File: src/rtl/transfer_pulse_sequencer.sv
// Memory-cycle timepulse sequencer: walks T01..T12 phase by phase, emits RT/WT/CT strobes,
// and schedules queued register transfers onto the write bus, one per timepulse.
module transfer_pulse_sequencer #(
    parameter int PHASES_PER_TP = 4,
    parameter int FIFO_DEPTH    = 4
) (
    input  logic        SIM_CLK,
    input  logic        SIM_RST,
    input  logic        MSTP,
    input  logic        REQ_VALID,
    output logic        REQ_READY,
    input  logic [2:0]  REQ_SRC,
    input  logic [2:0]  REQ_DST,
    input  logic [3:0]  REQ_TP,
    output logic [11:0] TP_n,
    output logic        RT_n,
    output logic        WT_n,
    output logic        CT_n,
    output logic [7:0]  RSEL_n,
    output logic [7:0]  WSEL_n,
    output logic        MCT,
    output logic        ERR
);

    localparam int PW = $clog2(PHASES_PER_TP);
    localparam int AW = $clog2(FIFO_DEPTH);
    localparam logic [PW-1:0] PH_LAST = PW'(PHASES_PER_TP - 1);
    localparam logic [AW:0]   CNT_FULL = (AW+1)'(FIFO_DEPTH);

    typedef struct packed {
        logic [2:0] src;
        logic [2:0] dst;
        logic [3:0] tp;
    } req_t;

    typedef enum logic {S_RUN, S_HOLD} state_t;

    state_t        state_q, state_d;
    logic [PW-1:0] ph_q, ph_d;
    logic [3:0]    tp_q, tp_d;

    // Request queue
    req_t          mem [FIFO_DEPTH];
    logic [AW-1:0] wr_ptr, rd_ptr;
    logic [AW:0]   count;
    logic          push, pop;
    req_t          head;
    req_t          req_in;

    logic boundary, advance;
    logic head_valid, head_illegal, head_match, issue, err_set;

    logic [11:0] tp_n_d;
    logic [7:0]  rsel_d, wsel_d;
    logic        rt_d, wt_d, ct_d, mct_d, running;

    assign req_in     = '{src: REQ_SRC, dst: REQ_DST, tp: REQ_TP};
    assign REQ_READY  = (count != CNT_FULL);
    assign push       = REQ_VALID && REQ_READY;
    assign head       = mem[rd_ptr];
    assign head_valid = (count != '0);

    // Every timepulse boundary is the last phase; MSTP is only looked at there.
    assign boundary = (ph_q == PH_LAST);
    assign advance  = boundary && !MSTP;

    // State register
    always_ff @(posedge SIM_CLK or posedge SIM_RST) begin
        if (SIM_RST) begin
            state_q <= S_RUN;
            ph_q    <= PH_LAST;
            tp_q    <= 4'd12;
        end else begin
            state_q <= state_d;
            ph_q    <= ph_d;
            tp_q    <= tp_d;
        end
    end

    // Next-state logic
    always_comb begin
        state_d = state_q;
        ph_d    = ph_q;
        tp_d    = tp_q;
        if (!boundary) begin
            state_d = S_RUN;
            ph_d    = ph_q + PW'(1);
        end else if (MSTP) begin
            state_d = S_HOLD;
        end else begin
            state_d = S_RUN;
            ph_d    = '0;
            tp_d    = (tp_q == 4'd12) ? 4'd1 : tp_q + 4'd1;
        end
    end

    // Issue decision, evaluated against the timepulse being entered
    always_comb begin
        head_illegal = (head.tp > 4'd12);
        head_match   = (head.tp == tp_d) || (head.tp == 4'd0);
        pop          = advance && head_valid && (head_illegal || head_match);
        issue        = advance && head_valid && !head_illegal && head_match;
        err_set      = advance && head_valid && head_illegal;
    end

    // Output logic (next values of the registered outputs)
    always_comb begin
        tp_n_d  = TP_n;
        rsel_d  = RSEL_n;
        wsel_d  = WSEL_n;
        running = (state_d == S_RUN);
        if (advance) begin
            tp_n_d = ~(12'd1 << (tp_d - 4'd1));
            rsel_d = '1;
            wsel_d = '1;
            if (issue) begin
                rsel_d[head.src] = 1'b0;
                wsel_d[head.dst] = 1'b0;
            end
        end else if (boundary) begin
            // Frozen: TP_n holds, selects drop
            rsel_d = '1;
            wsel_d = '1;
        end
        rt_d  = !(running && ph_d == PW'(1));
        wt_d  = !(running && ph_d == PW'(2));
        ct_d  = !(running && ph_d == PW'(3));
        mct_d = running && (tp_d == 4'd12) && (ph_d == PH_LAST);
    end

    always_ff @(posedge SIM_CLK or posedge SIM_RST) begin
        if (SIM_RST) begin
            TP_n   <= '1;
            RT_n   <= 1'b1;
            WT_n   <= 1'b1;
            CT_n   <= 1'b1;
            RSEL_n <= '1;
            WSEL_n <= '1;
            MCT    <= 1'b0;
            ERR    <= 1'b0;
        end else begin
            TP_n   <= tp_n_d;
            RT_n   <= rt_d;
            WT_n   <= wt_d;
            CT_n   <= ct_d;
            RSEL_n <= rsel_d;
            WSEL_n <= wsel_d;
            MCT    <= mct_d;
            if (err_set) ERR <= 1'b1;
        end
    end

    always_ff @(posedge SIM_CLK or posedge SIM_RST) begin
        if (SIM_RST) begin
            wr_ptr <= '0;
            rd_ptr <= '0;
            count  <= '0;
        end else begin
            if (push) wr_ptr <= wr_ptr + AW'(1);
            if (pop)  rd_ptr <= rd_ptr + AW'(1);
            count <= count + (AW+1)'(push) - (AW+1)'(pop);
        end
    end

    // Storage needs no reset; occupancy is tracked by count
    always_ff @(posedge SIM_CLK) begin
        if (push) mem[wr_ptr] <= req_in;
    end

endmodule
File: config.mk
export PLATFORM = asap7
export DESIGN_NAME = transfer_pulse_sequencer
export DESIGN_NICKNAME = d
export VERILOG_FILES = /design/src/rtl/transfer_pulse_sequencer.sv
export SDC_FILE = /design/constraint.sdc
export NUM_CORES = 1
export LEC_CHECK = 0
export ABC_AREA = 0
export BUFFER_PORTS_ARGS = -buffer_cell BUFx2_ASAP7_75t_R
export CAP_MARGIN = 20
export CORE_MARGIN = 1
export CORE_UTILIZATION = 60
export CORNER = WC
export CTS_CLUSTER_SIZE = 24
export DETAILED_ROUTE_END_ITERATION = 7
export GPL_TIMING_DRIVEN = 0
export PLACE_DENSITY = 0.82
export SKIP_LAST_GASP = 1
export SLEW_MARGIN = 25
export SYNTH_ARGS = -nofsm -noshare
export SYNTH_HDL_FRONTEND = slang
export SYNTH_SLANG_ARGS = --single-unit
File: constraint.sdc
# times in ps, capacitances in fF
create_clock -name SIM_CLK -period 890 [get_ports SIM_CLK]
set_input_delay 89 -clock SIM_CLK [delete_from_list [all_inputs] [get_ports SIM_CLK]]
set_output_delay 89 -clock SIM_CLK [all_outputs]
set_load 5 [all_outputs]
File: asap7_excerpts/config.mk
# Some lines of asap7/config.mk
# The design's config.mk overrides what is set with ?=.
export DONT_USE_CELLS          = *x1p*_ASAP7* *xp*_ASAP7*
export DONT_USE_CELLS          += SDF* ICG*
export IO_PLACER_H             ?= M4
export IO_PLACER_V             ?= M5
export MIN_ROUTING_LAYER       ?= M2
export MIN_CLK_ROUTING_LAYER   ?= M4
export MAX_ROUTING_LAYER       ?= M7
File: asap7_excerpts/tech.lef
# Some lines of asap7/lef/asap7_tech_1x_201209.lef
LAYER M2
  TYPE ROUTING ;
  DIRECTION HORIZONTAL ;
  WIDTH 0.018 ;
  PITCH 0.045 0.036 ;
END M2
LAYER M3
  TYPE ROUTING ;
  DIRECTION VERTICAL ;
  PITCH 0.036 ;
  WIDTH 0.018 ;
END M3
LAYER M4
  TYPE ROUTING ;
  DIRECTION HORIZONTAL ;
  PITCH 0.048 ;
  WIDTH 0.024 ;
END M4
LAYER M5
  TYPE ROUTING ;
  DIRECTION VERTICAL ;
  PITCH 0.048 ;
  WIDTH 0.024 ;
END M5
LAYER M6
  TYPE ROUTING ;
  DIRECTION HORIZONTAL ;
  PITCH 0.064 ;
  WIDTH 0.032 ;
END M6
LAYER M7
  TYPE ROUTING ;
  DIRECTION VERTICAL ;
  PITCH 0.064 ;
  WIDTH 0.032 ;
  TYPE ROUTING ;
  DIRECTION VERTICAL ;
END M7
# Some lines of asap7/lef/asap7sc7p5t_28_R_1x_220121a.lef
SITE asap7sc7p5t
  CLASS CORE ;
  SIZE 0.054 BY 0.270 ;
END asap7sc7p5t
File: asap7_excerpts/setRC.tcl
# Some lines of asap7/setRC.tcl
# Resistance in kohm and capacitance in fF, per um of wire. Final timing uses extracted values instead.
set_layer_rc -layer M2 -resistance 4.62311E-02 -capacitance 1.84542E-01
set_layer_rc -layer M3 -resistance 3.63251E-02 -capacitance 1.53955E-01
set_layer_rc -layer M4 -resistance 2.03083E-02 -capacitance 1.89434E-01
set_layer_rc -layer M5 -resistance 1.93005E-02 -capacitance 1.71593E-01
set_layer_rc -layer M6 -resistance 1.18619E-02 -capacitance 1.76146E-01
set_layer_rc -layer M7 -resistance 1.25311E-02 -capacitance 1.47030E-01
set_wire_rc -signal -resistance 3.23151E-02 -capacitance 1.73323E-01
set_wire_rc -clock -resistance 5.13971E-02 -capacitance 1.44549E-01
File: asap7_excerpts/cells.lib
/* Parts of the Liberty data used for synthesis and timing (excerpt, values as in the source).
   Cells: for some kinds of gate, the type with the most instances after synthesis (run 1). Some
   cells of the worst setup path after synthesis (run 1) are included. Delay tables are given for
   some arcs of that path. Of an arc's conditions, only those that set its delay on the path are
   kept. All files have the units and conditions of the first. Other cells, attributes and tables
   are omitted. */
/* asap7/lib/NLDM/asap7sc7p5t_AO_RVT_SS_nldm_211120.lib.gz */
library (asap7sc7p5t_AO_RVT_SS_nldm_211120) {
  delay_model : table_lookup;
  capacitive_load_unit (1,ff);
  leakage_power_unit : "1pW";
  time_unit : "1ps";
  voltage_unit : "1V";
  nom_temperature : 100;
  nom_voltage : 0.63;
  operating_conditions (PVT_0P63V_100C) {
    process : 1;
    temperature : 100;
    voltage : 0.63;
  }
  lu_table_template (delay_template_7x7_x1) {
    variable_1 : input_net_transition;
    variable_2 : total_output_net_capacitance;
  }
  cell (AO21x1_ASAP7_75t_R) {
    area : 0.08748;
    leakage_power () {
      value : 1595.57;
    }
    pin (Y) {
      direction : output;
      function : "(A1 * A2) + (B)";
    }
    pin (A1) {
      direction : input;
      capacitance : 0.514506;
      rise_capacitance : 0.514506;
      fall_capacitance : 0.50706;
    }
    pin (A2) {
      direction : input;
      capacitance : 0.528252;
      rise_capacitance : 0.528014;
      fall_capacitance : 0.528252;
    }
    pin (B) {
      direction : input;
      capacitance : 0.529141;
      rise_capacitance : 0.525341;
      fall_capacitance : 0.529141;
    }
  }
  cell (AO221x1_ASAP7_75t_R) {
    area : 0.1458;
    pin (Y) {
      direction : output;
      function : "(A1 * A2) + (B1 * B2) + (C)";
      timing () {
        related_pin : "A1";
        timing_sense : positive_unate;
        timing_type : combinational;
        when : "(A2 * B1 * !B2 * !C)";
        cell_fall (delay_template_7x7_x1) {
          index_1 ("5, 10, 20, 40, 80, 160, 320");
          index_2 ("0.72, 1.44, 2.88, 5.76, 11.52, 23.04, 46.08");
          values ( \
            "43.8162, 49.3071, 58.324, 73.8078, 102.435, 158.369, 269.809", \
            "45.0779, 50.5956, 59.5997, 75.0951, 103.714, 159.654, 271.094", \
            "47.1257, 52.6314, 61.6461, 77.1456, 105.769, 161.717, 273.154", \
            "50.811, 56.2564, 65.2759, 80.7764, 109.399, 165.354, 276.787", \
            "56.6467, 62.3162, 71.5462, 87.1488, 115.839, 171.767, 283.217", \
            "64.4962, 70.4711, 80.1167, 96.1829, 125.242, 181.413, 292.782", \
            "74.0873, 80.7401, 90.9556, 107.638, 137.192, 193.499, 305.312" \
          );
        }
      }
    }
    pin (A1) {
      direction : input;
      capacitance : 0.437155;
      rise_capacitance : 0.434319;
      fall_capacitance : 0.437155;
    }
    pin (A2) {
      direction : input;
      capacitance : 0.404668;
      rise_capacitance : 0.403759;
      fall_capacitance : 0.404668;
    }
    pin (B1) {
      direction : input;
      capacitance : 0.483656;
      rise_capacitance : 0.483545;
      fall_capacitance : 0.483656;
    }
    pin (B2) {
      direction : input;
      capacitance : 0.451061;
      rise_capacitance : 0.451061;
      fall_capacitance : 0.44697;
    }
    pin (C) {
      direction : input;
      capacitance : 0.447895;
      rise_capacitance : 0.443705;
      fall_capacitance : 0.447895;
    }
  }
}
/* asap7/lib/NLDM/asap7sc7p5t_INVBUF_RVT_SS_nldm_220122.lib.gz */
library (asap7sc7p5t_INVBUF_RVT_SS_nldm_211120) {
  lu_table_template (delay_template_7x7_x1) {
    variable_1 : input_net_transition;
    variable_2 : total_output_net_capacitance;
  }
  cell (BUFx6f_ASAP7_75t_R) {
    area : 0.1458;
    pin (Y) {
      direction : output;
      function : "A";
      timing () {
        related_pin : "A";
        timing_sense : positive_unate;
        timing_type : combinational;
        cell_fall (delay_template_7x7_x1) {
          index_1 ("5, 10, 20, 40, 80, 160, 320");
          index_2 ("2.88, 5.76, 11.52, 23.04, 46.08, 92.16, 184.32");
          values ( \
            "23.4347, 26.8166, 32.4494, 42.4492, 61.4884, 99.0754, 174.014", \
            "25.3251, 28.6431, 34.2268, 44.2316, 63.2571, 100.827, 175.808", \
            "28.8082, 32.1925, 37.8381, 47.8333, 66.8814, 104.484, 179.415", \
            "35.6888, 39.0962, 44.7122, 54.6717, 73.7153, 111.175, 186.126", \
            "45.8207, 49.4843, 55.4354, 65.6246, 84.6795, 122.125, 197.015", \
            "59.1864, 63.2342, 69.599, 80.1976, 99.4632, 136.81, 211.456", \
            "76.2117, 80.7925, 87.8708, 99.0524, 118.571, 156.154, 230.7" \
          );
        }
      }
    }
    pin (A) {
      direction : input;
      capacitance : 1.11924;
      rise_capacitance : 1.11924;
      fall_capacitance : 1.11802;
    }
  }
  cell (INVx1_ASAP7_75t_R) {
    area : 0.04374;
    leakage_power () {
      value : 707.158;
    }
    pin (Y) {
      direction : output;
      function : "!A";
    }
    pin (A) {
      direction : input;
      capacitance : 0.578766;
      rise_capacitance : 0.578766;
      fall_capacitance : 0.578112;
    }
  }
}
/* asap7/lib/NLDM/asap7sc7p5t_SEQ_RVT_SS_nldm_220123.lib */
library (asap7sc7p5t_SEQ_RVT_SS_nldm_220123) {
  cell (DFFASRHQNx1_ASAP7_75t_R) {
    area : 0.37908;
    leakage_power () {
      value : 4004.39;
    }
    pin (QN) {
      direction : output;
      function : "IQN";
    }
    pin (CLK) {
      direction : input;
      capacitance : 0.433982;
      rise_capacitance : 0.433982;
      fall_capacitance : 0.433396;
    }
    pin (D) {
      direction : input;
      capacitance : 0.527811;
      rise_capacitance : 0.527811;
      fall_capacitance : 0.521693;
    }
    pin (RESETN) {
      direction : input;
      capacitance : 0.704025;
      rise_capacitance : 0.704025;
      fall_capacitance : 0.701066;
    }
    pin (SETN) {
      direction : input;
      capacitance : 1.02641;
      rise_capacitance : 1.02641;
      fall_capacitance : 1.0259;
    }
    ff (IQN,IQNN) {
      clear : "!SETN";
      clocked_on : "CLK";
      next_state : "!D";
      preset : "!RESETN";
    }
  }
}
/* asap7/lib/NLDM/asap7sc7p5t_SIMPLE_RVT_SS_nldm_211120.lib.gz */
library (asap7sc7p5t_SIMPLE_RVT_SS_nldm_211120) {
  lu_table_template (delay_template_7x7_x1) {
    variable_1 : input_net_transition;
    variable_2 : total_output_net_capacitance;
  }
  cell (NAND2x1_ASAP7_75t_R) {
    area : 0.08748;
    leakage_power () {
      value : 1019.9;
    }
    pin (Y) {
      direction : output;
      function : "(!A) + (!B)";
    }
    pin (A) {
      direction : input;
      capacitance : 0.924899;
      rise_capacitance : 0.924899;
      fall_capacitance : 0.89242;
    }
    pin (B) {
      direction : input;
      capacitance : 0.924444;
      rise_capacitance : 0.924352;
      fall_capacitance : 0.924444;
    }
  }
  cell (NOR2x1_ASAP7_75t_R) {
    area : 0.08748;
    leakage_power () {
      value : 1352.53;
    }
    pin (Y) {
      direction : output;
      function : "(!A * !B)";
    }
    pin (A) {
      direction : input;
      capacitance : 0.940205;
      rise_capacitance : 0.913092;
      fall_capacitance : 0.940205;
    }
    pin (B) {
      direction : input;
      capacitance : 0.955654;
      rise_capacitance : 0.955654;
      fall_capacitance : 0.953931;
    }
  }
  cell (XNOR2x2_ASAP7_75t_R) {
    area : 0.16038;
    pin (Y) {
      direction : output;
      function : "(A * B) + (!A * !B)";
      timing () {
        related_pin : "B";
        timing_sense : negative_unate;
        timing_type : combinational;
        when : "!A";
        cell_rise (delay_template_7x7_x1) {
          index_1 ("5, 10, 20, 40, 80, 160, 320");
          index_2 ("1.44, 2.88, 5.76, 11.52, 23.04, 46.08, 92.16");
          values ( \
            "42.586, 47.8199, 57.4526, 76.1083, 113.078, 186.883, 334.347", \
            "43.8185, 49.056, 58.6787, 77.3377, 114.311, 188.113, 335.565", \
            "46.7809, 52.0103, 61.6559, 80.3066, 117.281, 191.08, 338.547", \
            "52.4053, 57.6436, 67.4198, 85.9809, 122.959, 196.761, 344.239", \
            "60.2124, 65.4359, 75.0696, 93.732, 130.708, 204.499, 351.982", \
            "70.7101, 75.972, 85.6014, 104.289, 141.233, 215.052, 362.546", \
            "83.8617, 89.1498, 98.8614, 117.585, 154.546, 228.452, 375.944" \
          );
        }
      }
    }
    pin (A) {
      direction : input;
      capacitance : 0.902191;
      rise_capacitance : 0.901377;
      fall_capacitance : 0.902191;
    }
    pin (B) {
      direction : input;
      capacitance : 0.858791;
      rise_capacitance : 0.858791;
      fall_capacitance : 0.773648;
    }
  }
}
-- The excerpt's cells in the synthesized netlist (run 1)
- instances and area (library cell ; count ; area (µm²)):
    INVx1 ; 60 ; 2.624
    AO21x1 ; 56 ; 4.899
    NOR2x1 ; 53 ; 4.636
    DFFASRHQNx1 ; 46 ; 17.438
    NAND2x1 ; 29 ; 2.537
    XNOR2x2 ; 7 ; 1.123
    BUFx6f ; 4 ; 0.583
    AO221x1 ; 3 ; 0.437
    types not in the excerpt (26) ; 225 ; 30.793
    total ; 483 ; 65.071

-- Worst setup path after synthesis (run 1), arc by arc
OpenSTA, ideal clock, no wires.
- kind: register -> register
- launch clock arrival: 0.0 ps
- arcs (library cell ; pins ; edges ; input slew (ps) ; output load (fF) ; cell delay (ps)):
    DFFASRHQNx1 ; CLK->QN ; rise->fall ; 0.0 ; 1.12 ; 83.7
    BUFx6f ; A->Y ; fall->fall ; 40.5 ; 5.48 ; 38.9
    OR3x1 ; B->Y ; fall->fall ; 17.2 ; 1.64 ; 51.8
    BUFx6f ; A->Y ; fall->fall ; 29.3 ; 5.63 ; 35.2
    OR4x1 ; D->Y ; fall->fall ; 17.1 ; 0.50 ; 57.3
    AND4x1 ; B->Y ; fall->fall ; 21.2 ; 0.51 ; 26.2
    BUFx2 ; A->Y ; fall->fall ; 11.0 ; 2.34 ; 32.6
    XOR2x2 ; B->Y ; fall->rise ; 19.3 ; 0.95 ; 51.0
    AND2x4 ; A->Y ; rise->rise ; 16.8 ; 7.57 ; 39.3
    AOI21x1 ; A1->Y ; rise->fall ; 34.4 ; 4.42 ; 37.4
    AO221x1 ; A1->Y ; fall->fall ; 53.7 ; 1.84 ; 60.9
    FAx1 ; B->CON ; fall->rise ; 31.0 ; 0.86 ; 40.4
    XNOR2x2 ; B->Y ; rise->fall ; 64.7 ; 0.77 ; 63.6
    XNOR2x2 ; B->Y ; fall->rise ; 16.4 ; 0.53 ; 42.4
- data arrival time: 660.7 ps
- data required time: 855.5 ps
- path slack: 194.9 ps

==> results of run 1 <==
synthesized netlist by cell type (all sizes together):
master	n	area, um2
AND2	26	2.333
AND3	11	0.9623
AND4	8	0.8165
AND5	2	0.2333
AO21	56	4.899
AO211	2	0.4666
AO221	3	0.4374
AOI21	17	1.983
AOI211	1	0.1750
AOI22	10	1.458
BUF	31	2.566
DFFASRHQN	46	17.44
DFFHQN	40	11.66
FA	1	0.2041
INV	60	2.624
NAND2	29	2.537
NAND3	2	0.3208
NOR2	53	4.636
NOR3	2	0.3208
OA21	12	1.225
OA211	18	2.100
OA22	1	0.1458
OAI21	6	0.6998
OR2	11	0.9623
OR3	16	1.400
OR4	6	0.6124
OR5	3	0.3499
TIEHI	1	0.04374
XNOR2	8	1.298
XOR2	1	0.1604
per-stage QoR:
stage / hold WS [ps] / util [%]
detailed placement: 84.31 / 68.82
floorplan: 80.30 / -
global placement: 83.41 / 68.33
finish: 10.99 / 70.55
CTS: 7.959 / 70.55
global route: 1.067 / 70.55
critical path, stage by stage, from the launching register on:
cell and delay (ps):
DFFASRHQNx1 134, INVx1 36, BUFx2 55, OA211x2 68
NOR2x1 36, AOI211x1 31, BUFx2 58, BUFx2 61
AO21x1 42, AO221x1 53, FAx1 37, XNOR2x2 64
XNOR2x2 43
repair_timing:
item | 4_1_cts | 5_1_grt
endpoints found under the setup margin | 0 | 0
setup buffers | 0 | 0
hold endpoints to repair | 11 | 0
resized for setup | 0 | 0
hold buffers | 1 | 0
area by class of cell:
class,instances,share of cell area (%)
buffer,31,3.419
clock buffer,13,2.001
clock inverter,3,0.3497
inverter,60,3.536
multi-input combinational,305,40.96
sequential,86,38.78
tap,76,2.953
tie,46,2.681
timing repair buffer,50,5.323
power by group through the flow:
stage | clock network, mW | logic (mW) | registers, mW
finish | 0.0553 | 0.231 | 0.170
global route | 0.0585 | 0.244 | 0.172
CTS | 0.0558 | 0.232 | 0.170
detailed placement | 0 | 0.230 | 0.174
global placement | 0 | 0.226 | 0.173
floorplan | 0 | 0.203 | 0.171
layer usage:
| layer | wire length [um] | part of all wire [%] |
|---|---|---|
| M7 | 0 | 0 |
| M4 | 117 | 10 |
| M2 | 428 | 38 |
| M6 | 0 | 0 |
| M5 | 30 | 2.7 |
| M3 | 542 | 48 |
logic make-up after synthesis:
kind of cell / synth area share (%)
XOR/XNOR: 2.241
flip-flops: 44.72
buffers and inverters: 7.977
other: 0.06722
adder cells (fa/ha/maj): 0.3137
AND/OR/NAND/NOR: 23.80
AO/OA/AOI/OAI: 20.88
path summary, 6_finish.rpt:
| check | start | endpoint |
|---|---|---|
| max | rd_ptr[1] | count[2] |
| min | REQ_SRC[2] | mem[1][9] |
| max reg2reg | rd_ptr[1] | count[2] |
| min reg2reg | RSEL_n[0] | RSEL_n[0] |
| max in group asynchronous | SIM_RST | TP_n[3] |
| min in group asynchronous | SIM_RST | count[2] |
registers in the layout, indices dropped and copies added (netlist names):
register / flops
tp_q: 4
wr_ptr: 2
TP_n: 12
WT_n: 1
count: 3
CT_n: 1
WSEL_n: 8
MCT: 1
mem: 40
rd_ptr: 2
ERR: 1
RSEL_n: 8
RT_n: 1
ph_q: 2
layout by cell type, fill, tap and decap left out, drive strengths merged, types with 16 or more instances in the layout:
master,instances
BUF,94
NAND2,29
OA211,18
AND2,26
INV,63
DFFHQN,40
AO21,56
OR3,16
NOR2,53
AOI21,17
DFFASRHQN,46
TIEHI,46
==> results.toml, run 1 <==
[status]
status = "finished clean"

[layout]
nets = 604
fin_cells = 670
seq_area_um2 = 29.10
n_fill_cell = 580
multi_input_area_um2 = 30.73
design_area_um2 = 75.04
synthToLayoutAreaGrowth_pct = 15.33
antennaDiodeCount = 0
layout-drive-gt1-share_pct = 29.63

[clock_tree]
clock_tree.buffer_depth = 2
cts-root-buf = "BUFx2"
cts.sinks = 86
numCtsBuffers = 9
cts-htree-levels = 3
clock_latency_ps = 104
cts_tree = "done"
clk_pin_slew_ps = 67

[place]
dp_slack_ps = 156.4
port_buffers = 47
dp_cells = 653
placed_cell_area_um2 = 73.21
hpwl_um = 831.7
gp_congestion = 0.5551

[setup_path]
worstPathMaxFanout = 10
cp.arrival_ps = 826
crit_path_end_kind = "register"
rrSetupSlack_ps = 142
path_class = "reg2reg"
reg2reg_depth = 12
worst_setup_path_start_kind = "register"
required_ps = 968

[die]
core_area_um2 = 106.4
die_width_um = 12.41
row_count = 38
initial_utilization_pct = 61.17
die_h_um = 12.41
dieArea_um2 = 154.1
ios = 48

[timing]
relSlewSlack_pct = 53.40
final_max_slew_viol_count = 0
setup_tns_ps = 0
period_needed_ps = 747.7
fin_ws_ps = 142.3
worst_pin_slew_ps = 149.1
fin_crit_sh_pct = 84.01
max_freq_mhz = 1337
rsz0062_at_grt = "no"
setup_viol_count_final = 0
hold_viol = 0
clock_skew_ps = 11.89

[drt]
dr.pass1.iters = 4
drt-total-wl_um = 1118
post-route-drc-count = 0
drtIter0Drc = 165
wl_per_cell_um = 1.669
ant_nets = 0
via_per_inst = 6.563
via_count = 4397

[flow_run]
cap_viol_max_count = 0

[power]
irDropWorstVdd_mv = 2.678
p_int_mw = 0.2759
seqPwrFrac_pct = 37.2
p_sw_share_pct = 39.42
power_frac_clock_pct = 12.1
p_sw_mw = 0.1800
comb_power_share_pct = 50.7
p_per_area_nw_per_um2 = 6086
report.power.total_mw = 0.4567
leakage_nw = 802.2

[logic_synthesis]
synth_cell_type_count = 34
netlist_instances = 483
syn_avg_cell_area_um2 = 0.1347
synth_area_um2 = 65.07
synth-seq-area-share_pct = 44.72
synth-seq-cells = 86
ys_warn_count = 1

[global_routing]
grtUsageTotal_pct = 9.367
use_m2_pct = 22.01
grt_max_degree = 18
m3_usage_pct = 18.70
grt.busiest_layer = "M2"
grt_pass1_wl_um = 1882
gr-total-overflow = 0
grt_use_m4_pct = 2.184
grt_pass1_vias = 4183

[worst_hold_path]
hold_path_class = "in2reg"
hold_depth = 2
(Power assumes the default switching activity.)
==> run 2, diff against run 1 <==
Settings changed: ABC_AREA 0 to 1, CORE_UTILIZATION 60 to 59, PLACE_DENSITY 0.82 to 0.81.
Clock period 890 ps to 720 ps, I/O delays scaled along.
==> run 2 against run 1 <==
Net effect: first-iteration DRC count down 72%; clock skew decreased by 1.1 ps; clock power is 5.1% lower; design area decreased by 1.9%; routed wire length shrank 4.7%; clock-buffer cell count did not move; global-route usage shrank 0.31 points; utilization up 1.3 points; synthesized cell count is 2.9% lower; sequential share of layout area is 0.74 points higher; non-clock buffer count up 6; critical path type unchanged; critical endpoint unchanged.
==> results.toml, run 2 <==
[layout]
largestRegisters = "mem: 40 flops, TP_n: 12 flops"
largest_register_ffs = 40
final_cell_mix = "BUFx2, INVx1, NOR2x1"
nets = 606
layout-drive-gt1-share_pct = 27.90
n_fill_cell = 536
synthToLayoutAreaGrowth_pct = 16.82
layout_commonest_cell = "BUFx2"
largest_register = "mem"
antennaDiodeCount = 0
design_area_um2 = 73.63

[setup_path]
rrSetupSlack_ps = 35
required_ps = 795
crit_path_end_kind = "register"
worstPathMaxFanout = 10
path_class = "reg2reg"
worst_setup_path_start_kind = "register"
cp.arrival_ps = 759

[timing]
setup_tns_ps = 0
clock_skew_ps = 10.74
worst_pin_slew_ps = 101.5
rsz0062_at_grt = "no"
final_max_slew_viol_count = 0
hold_ws_ps = 25.87
max_freq_mhz = 1461
relSlewSlack_pct = 68.29
fin_ws_ps = 35.40
hold_viol = 0
setup_viol_count_final = 0
period_needed_ps = 684.6
fin_crit_sh_pct = 95.08

[power]
p_sw_mw = 0.2540
seqPwrFrac_pct = 35.3
power_frac_clock_pct = 8.7
p_int_mw = 0.3474
p_sw_share_pct = 42.19
leakage_nw = 733.8
report.power.total_mw = 0.6021
irDropWorstVdd_mv = 3.434
comb_power_share_pct = 56.0
p_per_area_nw_per_um2 = 8178

[global_routing]
grt_pass1_vias = 3998
grt_pass1_wl_um = 1792
grt_max_degree = 19
gr-total-overflow = 0
grtUsageTotal_pct = 9.058

[clock_tree]
cts-htree-levels = 3
cts-root-buf = "BUFx2"
cts_tree = "done"
clock_latency_ps = 102
cts.sinks = 86
clock_tree.buffer_depth = 2
clk_pin_slew_ps = 59
numCtsBuffers = 9

[logic_synthesis]
synth-seq-cells = 86
synthArstFlopShare_pct = 53.49
synth-seq-area-share_pct = 46.17
netlist_instances = 469
synthFlopType = "DFFASRHQNx1"
synth_area_leaders = "DFFASRHQNx1, DFFHQNx1, NOR2x1"
synth_top_area_cell = "DFFASRHQNx1"
syn_avg_cell_area_um2 = 0.1344
synth.most_common_cell = "INVx1"
ys_top_cells_by_count = "INVx1, NOR2x1, DFFASRHQNx1"
synth_cell_type_count = 29
ys_warn_count = 1
synth_top_area_share_pct = 27.67
synth_area_um2 = 63.03

[drt]
post-route-drc-count = 0
wl_per_cell_um = 1.593
drtIter0Drc = 47
drt-total-wl_um = 1066
via_count = 4112
dr.pass1.iters = 3
via_per_inst = 6.146
ant_nets = 0

[place]
hpwl_um = 795.9
gp_congestion = 0.5235
placed_cell_area_um2 = 71.15
port_buffers = 47
dp_slack_ps = 3.268

[die]
die_width_um = 12.34
core_area_um2 = 102.5
die_h_um = 12.34
dieArea_um2 = 152.2
ios = 48
row_count = 37
initial_utilization_pct = 61.49

[worst_hold_path]
hold_path_class = "in2reg"

[status]
status = "finished clean"

[flow_run]
cap_viol_max_count = 0
[run 2: cell types whose count changed after synthesis, moves of 10 or more]
| cell | delta |
|---|---|
| AO21x1 | -15 |
| OA21x2 | +19 |
| OA211x2 | -18 |
| NOR2x1 | +17 |
| OR3x1 | -13 |
| OR2x2 | -10 |
| INVx1 | +16 |
[run 2: logic make-up (layout without fill, tap and decap cells)]
kind of cell             after synthesis  after routing  share of synthesized area (%)
adder cells (fa/ha/maj)                1              1                         0.3238
flip-flops                            86             86                          46.17
AO/OA/AOI/OAI                        122            122                          20.43
other                                  1             46                        0.06940
buffers and inverters                 97            178                          7.888
XOR/XNOR                               9              9                          2.313
AND/OR/NAND/NOR                      153            153                          22.81
[run 2: worst max-delay path: stages, from the launching register on]
cell and delay, ps:
DFFASRHQNx1 132, INVx2 62, OAI21x1 33, AOI21x1 25
NOR2x1 37, NAND3x1 36, NAND2x1 26, NAND2x1 27
OAI21x1 18, AOI21x1 43, NOR2x1 36, OA21x2 46
FAx1 37, XOR2x2 51, XOR2x2 48
[run 2: power groups by stage]
stage          Sequential (mW)  Clock, mW  Combinational [mW]
5_1_grt                  0.216     0.0569               0.354
3_3_place_gp             0.217          0               0.327
2_1_floorplan            0.214          0               0.292
4_1_cts                  0.213     0.0528               0.334
6_report                 0.212     0.0525               0.337
3_5_place_dp             0.217          0               0.333
[run 2: cell type report]
type                       instances  area (um2)  area share, %
clock inverter                     2      0.1166         0.1584
timing repair buffer              66       5.205          7.069
sequential                        86       29.10          39.52
buffer                            21       1.648          2.238
multi-input combinational        285       28.91          39.27
inverter                          76       3.397          4.614
tie                               46       2.012          2.733
tap                               74       2.158          2.931
clock buffer                      13       1.079          1.465
[run 2: repair_timing]
action / in CTS / in global routing
pin swaps: 0 / 1
hold buffers: 9 / 4
resized for setup: 1 / 1
setup buffers: 0 / 4
endpoints found under the setup margin: 1 / 1
hold endpoints to repair: 20 / 24
[run 2: metal layers]
metal | up-vias | wire length, um | share of wire (%) | GRT usage, %
M7 | - | 0 | 0 | 0
M6 | 0 | 0 | 0 | 0
M5 | 0 | 28 | 2.6 | 2.324
M4 | 31 | 80 | 7.5 | 2.909
M3 | 166 | 551 | 52 | 19.42
M2 | 2237 | 406 | 38 | 19.48
M1 | 1678 | - | - | -
[run 2: worst paths after layout]
path,depth (start not counted),from,endpoint
setup / recovery,14,rd_ptr[0],count[2]
hold / removal,3,REQ_SRC[0],mem[1][7]
setup reg to reg,14,rd_ptr[0],count[2]
hold reg to reg,1,TP_n[8],TP_n[8]
max in group asynchronous,6,SIM_RST,ph_q[1]
min in group asynchronous,4,SIM_RST,RSEL_n[7]
[run 2: stage by stage]
stage / util (%) / std cells
final: 71.84 / 669
after global placement: 68.86 / 635
after global routing: 71.84 / 669
after detailed placement: 69.42 / 637
after CTS: 71.24 / 661
after floorplan: - / 514
==> run 3, diff against run 2 <==
Settings changed: CELL_PAD_IN_SITES_DETAIL_PLACEMENT set to 0, CELL_PAD_IN_SITES_GLOBAL_PLACEMENT set to 2, CORE_UTILIZATION 59 to 43, PLACE_DENSITY 0.81 to unset, PLACE_DENSITY_LB_ADDON set to 0.1.
Clock period 720 ps to 830 ps, I/O delays scaled along.
==> run 3 against run 2 <==
Net effect: largest power group unchanged; utilization is 21 points lower; combinational power down 14%; largest cell class unchanged; fmax fell by 6.5%; cell count fell by 0.15%; clock skew decreased by 4.7 ps.
==> results.toml, run 3 (synthesis gave the netlist of run 2 again) <==
[flow_run]
cap_viol_max_count = 0

[die]
core_area_um2 = 143.1
initial_utilization_pct = 44.06
dieArea_um2 = 199.0
die_width_um = 14.11
row_count = 44
ios = 48
die_h_um = 14.11

[drt]
via_count = 4064
dr.pass1.iters = 2
via_per_inst = 6.084
drt-total-wl_um = 1129
post-route-drc-count = 0
wl_per_cell_um = 1.690
ant_nets = 0
drtIter0Drc = 56

[place]
hpwl_um = 826.5
placed_cell_area_um2 = 71.56
dp_slack_ps = 106.4
port_buffers = 47
gp_congestion = 0.5112

[clock_tree]
cts-root-buf = "BUFx4"
clk_pin_slew_ps = 38
postCtsSetupBuffers = 0
clock_tree.buffer_depth = 2
cts.sinks = 86
cts-htree-levels = 3
cts_tree = "done"
numCtsBuffers = 9
clock_latency_ps = 95

[worst_hold_path]
hold_path_class = "in2reg"

[setup_path]
crit_path_end_kind = "register"
required_ps = 897
cp.arrival_ps = 799
cpMaxStageDelayCell = "DFFASRHQNx1"
worstPathMaxFanout = 10
crit_chain = "INVx1, OAI21x1, AOI21x1, NOR2x1, NAND3x1, NAND2x1, NAND2x1, OAI21x1, AOI21x1, NOR2x1, OA21x2, FAx1, XOR2x2, XOR2x2"
path_class = "reg2reg"
crit_buf_inv = 1
path_delay_family = "compound AO/OA/AOI/OAI gates"
worst_setup_path_start_kind = "register"
crit_path_max_incr_delay_ps = 125

[timing]
period_needed_ps = 732.4
final_max_slew_viol_count = 0
setup_tns_ps = 0
hold_viol = 0
fin_crit_sh_pct = 88.24
clock_skew_ps = 6.034
max_freq_mhz = 1365
relSlewSlack_pct = 51.27
hold_ws_ps = 21.22
rsz0062_at_grt = "no"
setup_viol_count_final = 0
worst_pin_slew_ps = 155.9
fin_ws_ps = 97.61

[layout]
design_area_um2 = 73.35
synthToLayoutAreaGrowth_pct = 16.38
multi_input_area_um2 = 28.91
largestRegisters = "mem: 40 flops, TP_n: 12 flops"
largest_register_ffs = 40
final_cell_mix = "INVx1, NOR2x1, BUFx2"
nets = 590
seq_area_um2 = 29.10
largest_register = "mem"
layout_commonest_cell = "INVx1"
antennaDiodeCount = 0
layout-drive-gt1-share_pct = 25.86
n_fill_cell = 799

[power]
p_per_area_nw_per_um2 = 7265
leakage_nw = 728.4
irDropWorstVdd_mv = 1.605

[global_routing]
m3_usage_pct = 13.98
grt.busiest_layer = "M2"
gr-total-overflow = 0
use_m2_pct = 17.18
grt_pass1_vias = 3799
grt_use_m4_pct = 2.185
grtUsageTotal_pct = 7.381
grt_max_degree = 18
grt_pass1_wl_um = 1838

[status]
status = "finished clean"
-- run 3: cell types whose count changed in the layout (fill, tap and decap cells not counted) --
| cell | change |
|---|---|
| INVx4 | +1 |
| BUFx4 | +9 |
| BUFx2 | -23 |
| INVx1 | +1 |
| BUFx8 | +1 |
| BUFx10 | +1 |
| BUFx4f | -1 |
| INVx2 | -2 |
| BUFx5 | -1 |
| BUFx3 | -1 |
-- run 3: metrics by stage --
step / utilization (%) / instances / total power [mW]
final: 51.27 / 668 / 0.5329
after floorplan: - / 514 / 0.4390
after global routing: 51.27 / 668 / 0.5555
after global placement: 49.62 / 649 / 0.4753
after CTS: 51.27 / 668 / 0.5360
after detailed placement: 50.02 / 651 / 0.4791
-- run 3: final timing paths --
kind / from / to / slack (ps) / cells past startpoint
setup / recovery: rd_ptr[0] / count[2] / 98 / 14
hold / removal: REQ_DST[2] / mem[1][6] / 21 / 2
setup reg to reg: rd_ptr[0] / count[2] / 98 / 14
hold reg to reg: TP_n[8] / TP_n[8] / 82 / 1
max in group asynchronous: SIM_RST / tp_q[3] / 665 / 5
min in group asynchronous: SIM_RST / MCT / 26 / 3
-- run 3: what timing repair did --
item	CTS	global route
resized for setup	0	0
hold buffers	1	0
endpoints found under the hold margin	1	0
-- run 3: power breakdown --
group          switching, mW  internal (mW)
clock network         0.0319         0.0268
logic                  0.166          0.123
registers             0.0238          0.160
total                  0.222          0.311
-- run 3: final cells by class --
cell class                      instances  share of cell area [%]
Timing Repair Buffer                   50                   5.486
Clock inverter                          2                  0.2186
Buffer                                 21                   2.246
Tie cell                               46                   2.743
Sequential cell                        86                   39.67
Clock buffer                           14                   2.127
Multi-Input combinational cell        285                   39.42
Inverter                               76                   4.592
Tap cell                               88                   3.498
-- run 3: worst register-to-register path: cells and delay by family, from the launching register on --
kind,cells,stage delay (ps)
flip-flops,1,125
AND/OR/NAND/NOR,5,167
buffers and inverters,1,96
AO/OA/AOI/OAI,5,183
adder cells (fa/ha/maj),1,35
XOR/XNOR,2,99
-- run 3: per-layer routing --
layer  share of wire, %  wire length (um)
M3                   47               528
M5                  3.3                37
M6                    0                 0
M7                    0                 0
M4                  6.4                72
M2                   43               490
